==> src/rtl/msg_scroll_display.sv <==
// Buffered ASCII message scroller driving NUM_DIGITS active-low 7-segment digits.
// Define MSG_SCROLL_GAP_EN to insert NUM_DIGITS blank positions between repeats.
module msg_scroll_display #(
    parameter int NUM_DIGITS = 6,
    parameter int DEPTH      = 16,
    parameter int TICK_DIV   = 25000000
) (
    input  logic                          clk,
    input  logic                          reset,
    input  logic                          wr_valid,
    output logic                          wr_ready,
    input  logic [7:0]                    wr_data,
    input  logic                          wr_last,
    input  logic                          clear,
    output logic                          busy,
    output logic [$clog2(DEPTH+1)-1:0]    msg_len,
    output logic [7*NUM_DIGITS-1:0]       seg_out
);

    localparam int LW = $clog2(DEPTH + 1);
    localparam int MW = $clog2(DEPTH);
    localparam int PW = $clog2(DEPTH + NUM_DIGITS + 1);
    localparam int TW = $clog2(TICK_DIV);

    typedef enum logic [1:0] {IDLE, LOAD, SCROLL} state_t;

    state_t                  state, state_nx;
    logic [7:0]              mem [DEPTH];
    logic [PW-1:0]           pos;
    logic [PW-1:0]           loop_len;
    logic [PW-1:0]           idx;
    logic [TW-1:0]           tick;
    logic                    xfer;
    logic                    tick_end;
    logic [7*NUM_DIGITS-1:0] frame;

    function automatic logic [6:0] decode(input logic [7:0] c);
        logic [7:0] uc;
        uc = (c >= 8'h61 && c <= 8'h7a) ? c - 8'd32 : c;
        case (uc)
            8'h30:   decode = 7'b1000000;
            8'h31:   decode = 7'b1111001;
            8'h32:   decode = 7'b0100100;
            8'h33:   decode = 7'b0110000;
            8'h34:   decode = 7'b0011001;
            8'h35:   decode = 7'b0010010;
            8'h36:   decode = 7'b0000010;
            8'h37:   decode = 7'b1111000;
            8'h38:   decode = 7'b0000000;
            8'h39:   decode = 7'b0010000;
            8'h41:   decode = 7'b0001000;
            8'h42:   decode = 7'b0000011;
            8'h43:   decode = 7'b1000110;
            8'h44:   decode = 7'b0100001;
            8'h45:   decode = 7'b0000110;
            8'h46:   decode = 7'b0001110;
            8'h48:   decode = 7'b0001001;
            8'h4c:   decode = 7'b1000111;
            8'h4f:   decode = 7'b1000000;
            8'h50:   decode = 7'b0001100;
            8'h55:   decode = 7'b1000001;
            default: decode = 7'b1111111;
        endcase
    endfunction

    assign wr_ready = (state == IDLE) ||
                      (state == LOAD && msg_len < LW'(DEPTH));
    assign busy     = (state == SCROLL);
    assign xfer     = wr_valid && wr_ready && !clear;
    assign tick_end = (tick == TW'(TICK_DIV - 1));

`ifdef MSG_SCROLL_GAP_EN
    assign loop_len = PW'(msg_len) + PW'(NUM_DIGITS);
`else
    assign loop_len = PW'(msg_len);
`endif

    always_comb begin
        state_nx = state;
        if (clear) begin
            state_nx = IDLE;
        end else if (xfer) begin
            if (wr_last || msg_len == LW'(DEPTH - 1))
                state_nx = SCROLL;
            else
                state_nx = LOAD;
        end
    end

    // Walk the window left to right, wrapping the index at the loop length.
    always_comb begin
        frame = '1;
        idx   = pos;
        for (int k = 0; k < NUM_DIGITS; k++) begin
            if (idx < PW'(msg_len))
                frame[7*(NUM_DIGITS-1-k) +: 7] = decode(mem[idx[MW-1:0]]);
            idx = (idx + PW'(1) == loop_len) ? '0 : idx + PW'(1);
        end
    end

    always_ff @(posedge clk) begin
        if (reset)
            state <= IDLE;
        else
            state <= state_nx;
    end

    always_ff @(posedge clk) begin
        if (xfer)
            mem[msg_len[MW-1:0]] <= wr_data;
    end

    always_ff @(posedge clk) begin
        if (reset || clear) begin
            msg_len <= '0;
            pos     <= '0;
            tick    <= '0;
            seg_out <= '1;
        end else begin
            if (xfer)
                msg_len <= msg_len + LW'(1);
            if (state == SCROLL) begin
                seg_out <= frame;
                if (tick_end) begin
                    tick <= '0;
                    pos  <= (pos + PW'(1) == loop_len) ? '0 : pos + PW'(1);
                end else begin
                    tick <= tick + TW'(1);
                end
            end else begin
                seg_out <= '1;
            end
        end
    end

endmodule
==> config.mk <==
export PLATFORM = asap7
export DESIGN_NAME = msg_scroll_display
export DESIGN_NICKNAME = d
export VERILOG_FILES = /design/src/rtl/msg_scroll_display.sv
export SDC_FILE = /design/constraint.sdc
export NUM_CORES = 1
export LEC_CHECK = 0
export ABC_AREA = 1
export BUFFER_PORTS_ARGS = -buffer_cell BUFx2_ASAP7_75t_R
export CAP_MARGIN = 20
export CORE_MARGIN = 3
export CORE_UTILIZATION = 58
export CORNER = TC
export DETAILED_ROUTE_END_ITERATION = 12
export PLACE_DENSITY_LB_ADDON = 0.05
export SKIP_CTS_REPAIR_TIMING = 1
export SLEW_MARGIN = 20
export SYNTH_ARGS = -nofsm -noshare
export SYNTH_HDL_FRONTEND = slang
export SYNTH_SLANG_ARGS = --single-unit
==> constraint.sdc <==
# times in ps, capacitances in fF
create_clock -name clk -period 1210 [get_ports clk]
set_input_delay 0 -clock clk [delete_from_list [all_inputs] [get_ports clk]]
set_output_delay 0 -clock clk [all_outputs]
set_load 1 [all_outputs]
== Word-level counts from Yosys, hierarchy flattened ==
Memory sizes are Yosys's and may differ from the RTL's. A register that Yosys moved wholly into a read port is not among the register bits.
Index checks and enable logic that the tools add are counted.

* $lt $le $gt $ge: 19
* Reductions and logical operators: 28
* Equal/unequal tests: 135
* Muxes and demuxes: 23
* Bitwise operators: 7
* Add/subtract/negate cells: 13

{| class="wikitable"
|+ Operator list
! operator !! number
|-
| $pmux W7 S20 || 6
|-
| $eq A8 B7 Y1 const B || 66
|-
| $eq A8 B6 Y1 const B || 60
|-
| $ge A8 B7 Y1 const B || 6
|-
| $le A8 B7 Y1 const B || 6
|-
| $mux W8 || 6
|-
| $sub A8 B6 Y8 const B || 6
|-
| $add A5 B1 Y5 const B || 6
|-
| $lt A5 B5 Y1 || 6
|-
| $add A25 B1 Y25 const B || 1
|-
| $eq A25 B25 Y1 const B || 1
|-
| $eq A5 B5 Y1 || 5
|-
| $mux W25 || 1
|-
| $mux W5 || 5
|-
| $reduce_or A3 Y1 || 6
|-
| $reduce_or A2 Y1 || 7
|-
| $logic_and A1 B1 Y1 || 9
|-
| $mux W4 || 2
|-
| $not A1 Y1 || 7
|-
| $eq A5 B4 Y1 const B || 1
|-
| $lt A5 B5 Y1 const B || 1
|-
| $logic_or A1 B1 Y1 || 3
|-
| $eq A2 B1 Y1 const B || 1
|-
| $eq A2 B2 Y1 const B || 1
|-
| other kinds (5) || 6
|}

* Memories kept: 1
* Memory bits (writable): 128
* Output and inout port bits: 49
* Flip-flop bits (word level): 79
* Word-level logic and storage cells: 236

{| class="wikitable"
|+ Memory list
! name !! words !! width !! read ports !! clocked after Yosys merged registers in !! wr ports !! line !! RTL
|-
| mem || 16 || 8 || 6 || 1 || 1 || 28 || <nowiki>logic [7:0] mem [DEPTH];</nowiki>
|}

== Longest topological paths before layout ==
Gate-level depths: netlist (run 1).
An unclocked memory read counts as a cell.

* Depth in word-level cells: 22
* Gate-level depth with buffers: 54

== Worst setup path before layout (run 1) ==
Ideal clock, no wire load.

* Kind: reg2reg
* Start point: register pos[3]
* End point: register seg_out[0]
* Arrival time: 1,171.9 ps
* Buffers on the path: 2
* Required time: 1,188.5 ps
* Slack: 16.6 ps
* Stages on the path, launching flop included: 47
* Path through: DFFHQNx1 INVx1 NAND3x1 NAND2x1 AOI21x1 NOR2x2 AOI21x1 BUFx6f NAND3x1 NAND2x2 AOI21x1 NAND2x1 NOR2x1 AOI21x1 NAND3x2 NOR2x1 OAI21x1 NAND2x1 [11 not listed] INVx2 OAI21x1 BUFx6f NAND2x1 AOI21x1 NAND2x1 INVx1 NOR2x1 NOR2x2 NAND2x1 NOR2x1 OAI21x1 NOR3x2 AOI21x1 NAND2x1 NOR2x1 AOI21x1 NAND2x1

* Longest elaborated chain between the ends: 22
* Elaborated cells on any way between the ends: 47
* Classes of those cells: add/sub: 6; order compare: 3; eq/ne: 26; mux: 7; bitwise: 1; reduce/logical: 3; memory: 1

{| class="wikitable"
|+ Ends and longest elaborated chain
! element !! line !! RTL
|-
| from (decl) || 29 || <nowiki>logic [PW-1:0] pos;</nowiki>
|-
| from (signal assigned) || 126 || <nowiki>pos <= (pos + PW'(1) == loop_len) ? '0 : pos + PW'(1);</nowiki>
|-
| $add A5 B1 Y5 (*) || 97 || <nowiki>idx = (idx + PW'(1) == loop_len) ? '0 : idx + PW'(1);</nowiki>
|-
| $eq A5 B5 Y1 || 97 ||
|-
| $mux W5 (*) || 97 ||
|-
| $add A5 B1 Y5 (*) || 97 ||
|-
| $eq A5 B5 Y1 || 97 ||
|-
| $mux W5 (*) || 97 ||
|-
| $add A5 B1 Y5 (*) || 97 ||
|-
| $eq A5 B5 Y1 || 97 ||
|-
| [6 not listed] || - ||
|-
| $mux W5 (*) || 97 ||
|-
| $mem_v2 Z16 W8 || - ||
|-
| $ge A8 B7 Y1 / $le A8 B7 Y1 (equally long branches) || 39 || <nowiki>uc = (c >= 8'h61 && c <= 8'h7a) ? c - 8'd32 : c;</nowiki>
|-
| $logic_and A1 B1 Y1 || 39 ||
|-
| $mux W8 || 39 ||
|-
| $eq A8 B7 Y1 / $eq A8 B6 Y1 (equally long branches) || 40 || <nowiki>case (uc)</nowiki>
|-
| $reduce_or A2 Y1 (no line) || - ||
|-
| $pmux W7 S20 || 40 ||
|-
| to (signal assigned) || 123 || <nowiki>seg_out <= frame;</nowiki>
|-
| to (decl) || 17 || <nowiki>output logic [7*NUM_DIGITS-1:0] seg_out</nowiki>
|}

Every way passes the cells marked *; elsewhere a longest branch is shown, timed or not.
A chain may end at the register's enable or synchronous reset.

== Worst setup path in the final report (run 1) ==
* Start point: register pos[1]
* End point: register seg_out[6]

The elaborated chain is that of the path after synthesis.

==> summary.txt, run 1 <==
Synth
  – Ranking of synthesized cells by instance count: AO21x1_ASAP7_75t_R (699), NOR2x1_ASAP7_75t_R (443), INVx1_ASAP7_75t_R (290), NAND2x1_ASAP7_75t_R (240), BUFx2_ASAP7_75t_R (223)
  – Register bit count reported by yosys: 211
  – Part of the Yosys area used for sequential elements: 19.0%
  – Post-Syn Nets: 3127
  – Cell with the most instances after synthesis: AO21x1_ASAP7_75t_R
  – Async set-reset flop share out of synthesis: 0%
  – Adder-cell share of the synthesized area: 0.0406%
  – Average instance area after synthesis: 0.104 µm²
  – Simple-gate share of the synthesized area: 32.1%
  – Area share of the largest cell type after synthesis: 19.0%
  – Post-synth top flop: DFFHQNx1_ASAP7_75t_R
  – Post-Synthesis Cells: 3114
  – Main combinational cell family by area after synthesis: compound AO/OA/AOI/OAI gates
  – Most area-consuming cells after synthesis: DFFHQNx1_ASAP7_75t_R (19%), AO21x1_ASAP7_75t_R (19%), NOR2x1_ASAP7_75t_R (12%), NAND2x1_ASAP7_75t_R (6.5%), OAI21x1_ASAP7_75t_R (5.6%)
  – Netlist cell types: 41
  – Total number of yosys warnings: 1
  – Cell area after synthesis: 323 µm²
  – Xor-xnor portion of the synthesized cell area: 0.347%
  – Compound-cell area share of the yosys netlist: 38.3%
  – Yosys top cell by area: DFFHQNx1_ASAP7_75t_R

Routing
  – Overall via count from detail_route: 29100
  – Average wire per cell in the routed design: 3.06 µm
  – Total iterations of the first detailed-routing run: 6
  – Detailed Route WL: 10.4 mm
  – Number of remaining DRC errors: 0
  – Average via count per standard cell: 8.60
  – 1st-iter DRT viols: 713
  – Number of routed nets with antenna violations: 0

Clocking
  – CTS H-tree lvls: 1
  – Clk pin slew, worst setup/hold paths: 16 ps
  – Clock Tree Buf Depth: 3
  – TritonCTS Buffers: 14
  – Worst skew pair latency: 87 ps
  – Clock root buffer: BUFx8_ASAP7_75t_R
  – TritonCTS clock tree: built
  – Clock Sinks: 211

Critical path
  – Critical Setup Path Class: flip-flop to flip-flop
  – Family with the most delay on the worst path: simple AND/OR/NAND/NOR gates
  – Largest fanout on the critical path: 7
  – Sort of element at the start of the critical path: flip-flop
  – Worst setup EP type: flip-flop
  – Max incr delay on CP: 73 ps
  – Number of buffers and inverters on the critical path: 10
  – Worst path slowest cell: DFFHQNx2_ASAP7_75t_R
  – Top cell by count, worst path: OAI21x1_ASAP7_75t_R
  – Worst EP required: 1281 ps
  – CP arrival: 1270 ps

Layout
  – Sequential standard cell area: 61.6 µm²
  – Number of nets in the layout: 3222
  – # fillers: 3121
  – Fraction of final layout cells sized beyond drive strength 1: 24.0%
  – Layout overhead on the synthesized area: 8.03%
  – Ant. Diodes: 0
  – Area used by multi-input combinational logic: 232 µm²
  – Final Instance Area: 349 µm²

STA
  – Unrepaired setup endpoints after global routing: true
  – TNS Setup: 0 ps
  – Hold slack final: 2.62 ps
  – Tightest Pin Transition: 233 ps
  – Tcrit/Tclk final: 99.1%
  – Number of endpoints with negative hold slack in the final report: 0
  – Minimum clock period after layout: 1199 ps
  – Pins Over Slew Limit: 0
  – Peak Freq: 834 MHz
  – Final setup violation count: 0
  – Post-route setup slack: 10.7 ps
  – Max-slew headroom: 27.3%
  – Clock Skew: 7.53 ps

Placement
  – Dpl ws: -31.5 ps
  – Hpwl dp: 7.09 mm
  – Post-placement cell area: 324 µm²
  – Input/output buffers: 61
  – Placer congestion estimate: 0.660

GRT
  – Pin count of the biggest net entering global routing: 99
  – GRT Overall Usage: 13.1%
  – Wire length of the first global-routing pass: 14.3 mm
  – GRT Residual Overflow: 0
  – Vias in the first global route: 24200

Die
  – Core Region: 547 µm²
  – Row count: 86
  – Overall die height: 29.6 µm
  – Die area: 876 µm²
  – IO Count: 62
  – Initial core utilization: 59.1%
  – Chip width: 29.6 µm

Power
  – Clock network fraction of design power: 29.1%
  – Leakage component of the power: 0.382 µW
  – Power density over the cells: 1700 nW/µm²
  – Sequential group share of total power: 37.7%
  – Fraction of power spent switching nets: 33.5%
  – Psw: 198 µW
  – Peak supply drop: 1.31 mV
  – Total power of the final layout: 593 µW
  – Internal power contribution: 394 µW
  – Part of the power in combinational logic: 33.2%

Status
  – Outcome: complete, no violations

Flow run
  – Max-Cap Viols: 0

Min path
  – Hold WC Path Type: input pin to flip-flop
[registers in the layout (all words and copies together) (netlist names), named ones only]
signal	cells
tick	25
state	2
seg_out	42
msg_len	5
mem	128
pos	5
[final timing paths]
path                            startpoint         end  slack [ps]  cells after the start
worst max-delay path                pos[1]  seg_out[6]          11                     53
worst min-delay path               wr_last    state[0]           3                      7
worst max register to register      pos[1]  seg_out[6]          11                     53
worst min register to register    tick[19]    tick[19]          60                      1
[power by group through the flow]
stage	Clock [µW]	Combinational (µW)	Sequential, µW
after floorplan	0	153	225
after global placement	0	172	229
after detailed placement	0	173	229
after CTS	173	174	223
after global routing	179	202	223
final	173	197	223
[cell type report]
class,count,share of cell area [%]
Clock buffer,23,1.60
Timing Repair Buffer,331,9.03
Inverter,296,3.80
Clock inverter,1,0.0209
Sequential cell,211,17.6
Tap cell,172,1.44
Multi-Input combinational cell,2355,66.5
[stage by stage]
| stage | cells | util, % |
|---|---|---|
| final | 3389 | 63.9 |
| after global routing | 3389 | 63.9 |
| after CTS | 3225 | 60.3 |
| after detailed placement | 3201 | 59.2 |
| after global placement | 3201 | 59.2 |
| after floorplan | 3114 | - |
[placed cells by master (no fill, tap or decap), types with 27 or more instances in the layout]
cell / synthesis / layout
AND2x2_ASAP7_75t_R: 149 / 147
AOI21x1_ASAP7_75t_R: 136 / 136
BUFx2_ASAP7_75t_R: 223 / 107
AO32x1_ASAP7_75t_R: 32 / 32
INVx1_ASAP7_75t_R: 290 / 283
NAND2x2_ASAP7_75t_R: 13 / 30
NAND2x1_ASAP7_75t_R: 240 / 224
BUFx3_ASAP7_75t_R: 15 / 176
AND3x1_ASAP7_75t_R: 113 / 113
OA21x2_ASAP7_75t_R: 114 / 114
NOR2x1_ASAP7_75t_R: 443 / 427
NAND3x1_ASAP7_75t_R: 30 / 27
BUFx6f_ASAP7_75t_R: 8 / 32
DFFHQNx1_ASAP7_75t_R: 211 / 207
OA211x2_ASAP7_75t_R: 51 / 51
OR3x1_ASAP7_75t_R: 49 / 49
AO21x1_ASAP7_75t_R: 699 / 699
OAI21x1_ASAP7_75t_R: 155 / 155
[cells by family after synthesis]
kind of cell	Yosys count
xor+xnor	7
fa+ha+maj	1
simple gates	1110
buf+inv	549
compound gates	1236
flops	211
[layer usage]
metal / global-route usage [%] / up-vias / routed length, µm
M1: - / 10700 / -
M4: 5.18 / 420 / 1730
M7: 0.122 / - / 10
M3: 27.0 / 2725 / 4940
M6: 0.168 / 2 / 49
M2: 27.6 / 15200 / 3140
M5: 3.49 / 37 / 506
[worst min-delay path: cells and delay by family]
family | cells | cell delay (ps)
buffers and inverters | 5 | 68
AO/OA/AOI/OAI | 1 | 21
AND/OR/NAND/NOR | 1 | 14
No activity file was read; power rests on OpenSTA's default activity.
==> run 2: changes to the inputs <==
- CORE_MARGIN: 3 -> 2.5
- SKIP_CTS_REPAIR_TIMING: 1 -> unset
==> run 2 against run 1 <==
  * Worst hold slack better by 1.7 ps
  * Critical endpoint is now seg_out[4]
  * Critical path depth decreased by 5
  * Cell count shrank 0.24%
  * The run now ends with setup timing unresolved
  * Sequential cell count unchanged
  * Sequential power is essentially flat
  * Count of clock-buffer cells in the layout shrank 1
  * Clock skew grew 0.44 ps
  * Fmax decreased by 4.0%
==> summary.txt, run 2 (same netlist as run 1, synthesis figures left out) <==
Die
  – Core Region: 547 µm² (unchanged)
  – Row count: 86 (unchanged)
  – Initial core utilization: 59.1% (unchanged)
  – IO Count: 62 (unchanged)
  – Overall die height: 28.6 µm (-3.4%)
  – Chip width: 28.6 µm (-3.4%)
  – Die area: 818 µm² (-6.6%)

Placement
  – Placer congestion estimate: 0.642 (-2.6%)
  – Input/output buffers: 61 (unchanged)
  – Dpl ws: -41.6 ps (-10.1 ps)
  – Placed Cells: 3188 (-0.41%)
  – Hpwl dp: 6.99 mm (-1.4%)

Clocking
  – TritonCTS Buffers: 15 (+1)
  – CTS H-tree lvls: 1 (unchanged)
  – Clock root buffer: BUFx8_ASAP7_75t_R
  – Worst skew pair latency: 90 ps (+4 ps)
  – Clk pin slew, worst setup/hold paths: 23 ps (+7 ps)
  – Clock Sinks: 211 (unchanged)
  – Clock Tree Buf Depth: 3 (unchanged)
  – TritonCTS clock tree: built

Layout
  – Most common cell after layout, fill and taps aside: AO21x1_ASAP7_75t_R
  – Layout overhead on the synthesized area: 7.86%
  – Final cell count without fillers: 3381 (-0.24%)
  – # fillers: 3159 (+1.2%)
  – Number of nets in the layout: 3214 (-0.25%)
  – Utilization after layout: 63.8% (-0.099 points)
  – Most used cells in the layout excluding fill and tap cells: AO21x1_ASAP7_75t_R (699), NOR2x1_ASAP7_75t_R (426), INVx1_ASAP7_75t_R (281), NAND2x1_ASAP7_75t_R (222), DFFHQNx1_ASAP7_75t_R (210)
  – Ant. Diodes: 0 (unchanged)
  – Fraction of final layout cells sized beyond drive strength 1: 23.7% (-0.22 points)
  – Number of flip-flops under the largest register name: 128 (unchanged)

Critical path
  – Endpoint of the lowest-slack register-to-register path: seg_out[4]
  – Startpoint of the worst-slack reg-to-reg timing path: pos[0]
  – Register-to-register setup slack: -40 ps (-50 ps)
  – Number of buffers and inverters on the critical path: 10 (unchanged)
  – Number of cells on the worst reg-to-reg path: 48 (-9.4%)
  – Sort of element at the start of the critical path: flip-flop
  – Max incr delay on CP: 67 ps (-7 ps)
  – CP arrival: 1322 ps (+52 ps)
  – Worst EP required: 1282 ps (about the same)
  – Top cell by count, worst path: AOI21x1_ASAP7_75t_R
  – Worst path slowest cell: AOI21x1_ASAP7_75t_R
  – Family with the most delay on the worst path: simple AND/OR/NAND/NOR gates
  – Critical Setup Path Class: flip-flop to flip-flop
  – Worst setup EP type: flip-flop
  – Largest fanout on the critical path: 71 (+64)

STA
  – Number of endpoints with negative hold slack in the final report: 0 (unchanged)
  – Pins Over Slew Limit: 0 (unchanged)
  – Max-slew headroom: 11.1% (-16 points)
  – Unrepaired setup endpoints after global routing: true
  – Clock Skew: 7.96 ps (+0.436 ps)
  – Minimum clock period after layout: 1250 ps (+50.4 ps)
  – Tcrit/Tclk final: 103% (+4.2 points)
  – Peak Freq: 800 MHz (-4.0%)
  – Tightest Pin Transition: 285 ps (+51.9 ps)
  – Post-route setup slack: -39.7 ps (-50.4 ps)
  – Final setup violation count: 14 (+14)

Min path
  – Instance count along the most critical hold path: 5 (-2)
  – Hold WC Path Type: input pin to flip-flop
  – Launch point of the worst hold path: wr_data[3]
  – Worst hold endpoint: mem[5][3]

Power
  – Peak supply drop: 0.890 mV (-32%)
  – Psw: 203 µW (+2.3%)
  – Clock network fraction of design power: 30.3% (+1.2 points)
  – Power density over the cells: 1720 nW/µm² (+1.4%)
  – Leakage component of the power: 0.382 µW (-0.19%)
  – Fraction of power spent switching nets: 33.8% (+0.37 points)
  – Sequential group share of total power: 37.1% (-0.6 points)
  – Part of the power in combinational logic: 32.6% (-0.6 points)
  – Internal power contribution: 396 µW (+0.64%)

GRT
  – Vias in the first global route: 24800 (+2.3%)
  – Pin count of the biggest net entering global routing: 81 (-18%)
  – GRT Residual Overflow: 0 (unchanged)
  – Wire length of the first global-routing pass: 14.6 mm (+2.1%)
  – GRT Overall Usage: 14.2% (+1.1 points)

Routing
  – Average wire per cell in the routed design: 3.08 µm (+0.62%)
  – Number of routed nets with antenna violations: 0 (unchanged)
  – Overall via count from detail_route: 29400 (+0.75%)
  – Total iterations of the first detailed-routing run: 5 (-1)
  – Average via count per standard cell: 8.68 (+0.99%)
  – Number of remaining DRC errors: 0 (unchanged)
  – Detailed Route WL: 10.4 mm (+0.39%)
  – 1st-iter DRT viols: 744 (+4.3%)

Flow run
  – Max-Cap Viols: 0 (unchanged)

Status
  – Outcome: complete, but fails checks
  – Violations in the final reports: setup timing
run 2: cell types whose count changed in the layout (fill, tap and decap cells not counted), moves of 3 or more:
cell | previous run | this run
BUFx3_ASAP7_75t_R | 176 | 157
BUFx6f_ASAP7_75t_R | 32 | 39
DFFHQNx1_ASAP7_75t_R | 207 | 210
DFFHQNx2_ASAP7_75t_R | 4 | 1
INVx3_ASAP7_75t_R | 2 | 5
run 2: cell type report:
cell class / count / area, µm² / share of cell area, %
flip-flops and latches: 211 / 61.5 / 17.7
inverters: 296 / 13.2 / 3.79
clock buffers: 22 / 5.64 / 1.62
multi-input cells: 2354 / 232 / 66.5
well taps: 172 / 5.02 / 1.44
repair buffers: 323 / 31.0 / 8.90
clock inverters: 3 / 0.365 / 0.105
run 2: tightest hold or removal path, stage by stage:
cell and delay [ps]:
BUFx2_ASAP7_75t_R 15, BUFx2_ASAP7_75t_R 17, BUFx2_ASAP7_75t_R 17, BUFx2_ASAP7_75t_R 32, AO21x1_ASAP7_75t_R 28
run 2: how the worst max path moves through the flow:
stage               startpoint          to  slack (ps)  cells past startpoint
floorplan               pos[3]  seg_out[0]          17                     46
global placement        pos[0]  seg_out[3]         -18                     48
detailed placement      pos[0]  seg_out[3]         -42                     48
CTS                     pos[0]  seg_out[4]         0.6                     53
global route            pos[0]  seg_out[4]         -44                     49
finish                  pos[0]  seg_out[4]         -40                     48
run 2: per-stage QoR:
stage	setup TNS [ps]	hold WS (ps)	power, µW	cell area [µm²]
2_1_floorplan	0	8.20	378	323
3_3_place_gp	-127	42.3	401	323
3_5_place_dp	-372	41.8	402	323
4_1_cts	0	2.15	581	334
5_1_grt	-566	6.31	612	349
6_report	-483	4.33	600	349
run 2: per-layer routing:
layer  GRT usage [%]  up-vias  routed length [µm]
M1                 -    10700                   -
M2              30.0    15600                3170
M3              29.4     2680                4990
M4              5.03      384                1670
M5              4.08       13                 561
M6                 0        3                  18
M7                 0        -                   4
run 2: power groups by stage:
stage,registers [µW],clock network (µW),logic (µW)
after CTS,223,182,177
after global placement,229,0,171
after detailed placement,229,0,173
final,223,182,195
after global routing,223,188,201
after floorplan,225,0,153
run 2: repair_timing:
| item | 4_1_cts | 5_1_grt |
|---|---|---|
| resized for setup | 6 | 104 |
| endpoints found under the setup margin | 14 | 14 |
| pin swaps | 13 | 116 |
| setup buffers | 17 | 94 |
| hold buffers | 46 | 0 |
| endpoints found under the hold margin | 141 | 0 |
| gates cloned | 0 | 12 |
==> run 3: changes to the inputs <==
- clock period: 1210 -> 1135 ps (I/O delays scaled with it)
==> run 3 against run 2 <==
  * The flow still finishes with violations (setup timing)
  * Wire length fell by 2.6%
  * Power increased by 5.2%
  * Sequential cell count did not move
  * Critical path type unchanged
==> summary.txt, run 3 (same netlist as run 1, synthesis figures left out) <==
Die
  – Chip width: 28.6 µm (unchanged)
  – Row count: 86 (unchanged)
  – Core Region: 547 µm² (unchanged)
  – Overall die height: 28.6 µm (unchanged)
  – Die area: 818 µm² (unchanged)
  – IO Count: 62 (unchanged)
  – Initial core utilization: 59.1% (unchanged)

Layout
  – Number of flip-flops under the largest register name: 128 (unchanged)
  – Fraction of final layout cells sized beyond drive strength 1: 26.9% (+3.2 points)
  – Most common cell after layout, fill and taps aside: AO21x1_ASAP7_75t_R
  – Number of nets in the layout: 3360 (+4.5%)
  – Layout overhead on the synthesized area: 11.8%
  – Most used cells in the layout excluding fill and tap cells: AO21x1_ASAP7_75t_R (698), NOR2x1_ASAP7_75t_R (430), BUFx3_ASAP7_75t_R (293), INVx1_ASAP7_75t_R (279), NAND2x1_ASAP7_75t_R (224)
  – Final Instance Area: 361 µm² (+3.7%)
  – Final cell count without fillers: 3527 (+4.3%)
  – Ant. Diodes: 0 (unchanged)

STA
  – Minimum clock period after layout: 1136 ps (-113 ps)
  – Hold slack final: 4.46 ps (+0.126 ps)
  – Post-route setup slack: -1.47 ps (+38.2 ps)
  – Clock Skew: 9.45 ps (+1.49 ps)
  – Tcrit/Tclk final: 100% (-3.1 points)
  – Max-slew headroom: 15.6% (+4.5 points)
  – Unrepaired setup endpoints after global routing: true
  – Pins Over Slew Limit: 0 (unchanged)
  – Tightest Pin Transition: 270 ps (-14.6 ps)
  – Peak Freq: 880 MHz (+10%)
  – Final setup violation count: 7 (-7)
  – Number of endpoints with negative hold slack in the final report: 0 (unchanged)

Critical path
  – Largest fanout on the critical path: 7 (-90%)
  – Max incr delay on CP: 71 ps (+4 ps)
  – Worst path slowest cell: DFFHQNx2_ASAP7_75t_R
  – Sort of element at the start of the critical path: flip-flop
  – CP arrival: 1207 ps (-115 ps)
  – Top cell by count, worst path: OAI21x1_ASAP7_75t_R
  – Family with the most delay on the worst path: simple AND/OR/NAND/NOR gates
  – Critical Setup Path Class: flip-flop to flip-flop
  – Worst EP required: 1205 ps (-77 ps)
  – Register-to-register setup slack: -1 ps (+38 ps)
  – Number of buffers and inverters on the critical path: 12 (+2)
  – Worst setup EP type: flip-flop

Power
  – Peak supply drop: 1.12 mV (+26%)
  – Leakage component of the power: 0.410 µW (+7.4%)
  – Power density over the cells: 1750 nW/µm² (+1.5%)

Status
  – Violations in the final reports: setup timing
  – Outcome: complete, but fails checks

Flow run
  – Max-Cap Viols: 0 (unchanged)

Placement
  – Hpwl dp: 7.35 mm (+5.1%)
  – Input/output buffers: 61 (unchanged)
  – Placed Cells: 3374 (+5.8%)
  – Placer congestion estimate: 0.665 (+3.5%)
  – Post-placement cell area: 340 µm² (+5.5%)

Clocking
  – CTS H-tree lvls: 1 (unchanged)
  – Worst skew pair latency: 88 ps (-3 ps)
  – TritonCTS clock tree: built
  – Clock root buffer: BUFx8_ASAP7_75t_R
  – Clock Sinks: 211 (unchanged)
  – Clk pin slew, worst setup/hold paths: 18 ps (-5 ps)
  – Clock Tree Buf Depth: 3 (unchanged)
  – TritonCTS Buffers: 14 (-1)

Routing
  – Number of routed nets with antenna violations: 0 (unchanged)
  – Overall via count from detail_route: 29600 (+0.71%)
  – Total iterations of the first detailed-routing run: 4 (-1)
  – Detailed Route WL: 10.1 mm (-2.6%)
  – Average wire per cell in the routed design: 2.88 µm (-6.7%)
  – 1st-iter DRT viols: 743 (-0.13%)
  – Number of remaining DRC errors: 0 (unchanged)
  – Average via count per standard cell: 8.38 (-3.5%)

GRT
  – GRT Residual Overflow: 0 (unchanged)
  – Vias in the first global route: 25400 (+2.3%)
  – Wire length of the first global-routing pass: 14.7 mm (+0.24%)
  – Pin count of the biggest net entering global routing: 81 (unchanged)
  – GRT Overall Usage: 14.1% (-0.078 points)

Min path
  – Hold WC Path Type: input pin to flip-flop
## run 3: cell types whose count changed in the layout (fill, tap and decap cells not counted), sizes merged
cell | before | now
CKINVDC | 0 | 2
BUF | 345 | 489
## run 3: worst paths after layout
check,start,cells past startpoint,end
worst max-delay path,pos[2],52,seg_out[2]
worst min register to register,tick[19],1,tick[19]
worst min-delay path,wr_data[7],4,mem[11][7]
worst max register to register,pos[2],52,seg_out[2]
## run 3: repair_timing
action | CTS | global route
gates resized for setup | 18 | 72
endpoints found under the setup margin | 14 | 18
hold buffers | 44 | 0
cloned | 3 | 3
pin swaps | 19 | 68
setup buffers | 9 | 70
hold endpoints to repair | 141 | 0
## run 3: area by class of cell
class / instances / area [µm²]
tap: 172 / 5.02
inverter: 296 / 13.4
timing repair buffer: 470 / 44.4
clock inverter: 5 / 0.977
sequential: 211 / 61.6
fill: 2972 / 185
clock buffer: 19 / 4.80
multi-input combinational: 2354 / 231
## run 3: per-layer routing
layer / track usage [%] / vias up / wire length, µm
M3: 29.1 / 2699 / 4850
M5: 2.46 / 15 / 299
M1: - / 11000 / -
M7: 0 / - / 0
M6: 0 / 0 / 15
M4: 5.84 / 274 / 1710
M2: 30.6 / 15600 / 3270
## run 3: stage by stage
step	total power [µW]	util, %	setup TNS, ps	setup WS [ps]
after detailed placement	443	62.3	-250	-29.2
after CTS	618	64.3	0	0.0301
after global routing	645	66.1	-285	-41.2
after global placement	441	62.3	-28.2	-4.20
final	631	66.1	-4.67	-1.47
after floorplan	404	-	-332	-47.4
## run 3: tightest hold or removal path, cell delays in order
cell                delay (ps)
BUFx2_ASAP7_75t_R           15
BUFx2_ASAP7_75t_R           19
BUFx2_ASAP7_75t_R           36
AO21x1_ASAP7_75t_R          31
## run 3: report_power, final
| part | total (µW) | internal, µW | switching [µW] |
|---|---|---|---|
| Clock | 177 | 91.1 | 85.8 |
| Sequential | 238 | 227 | 10.5 |
| Combinational | 217 | 98.0 | 118 |
| Total | 631 | 416 | 215 |
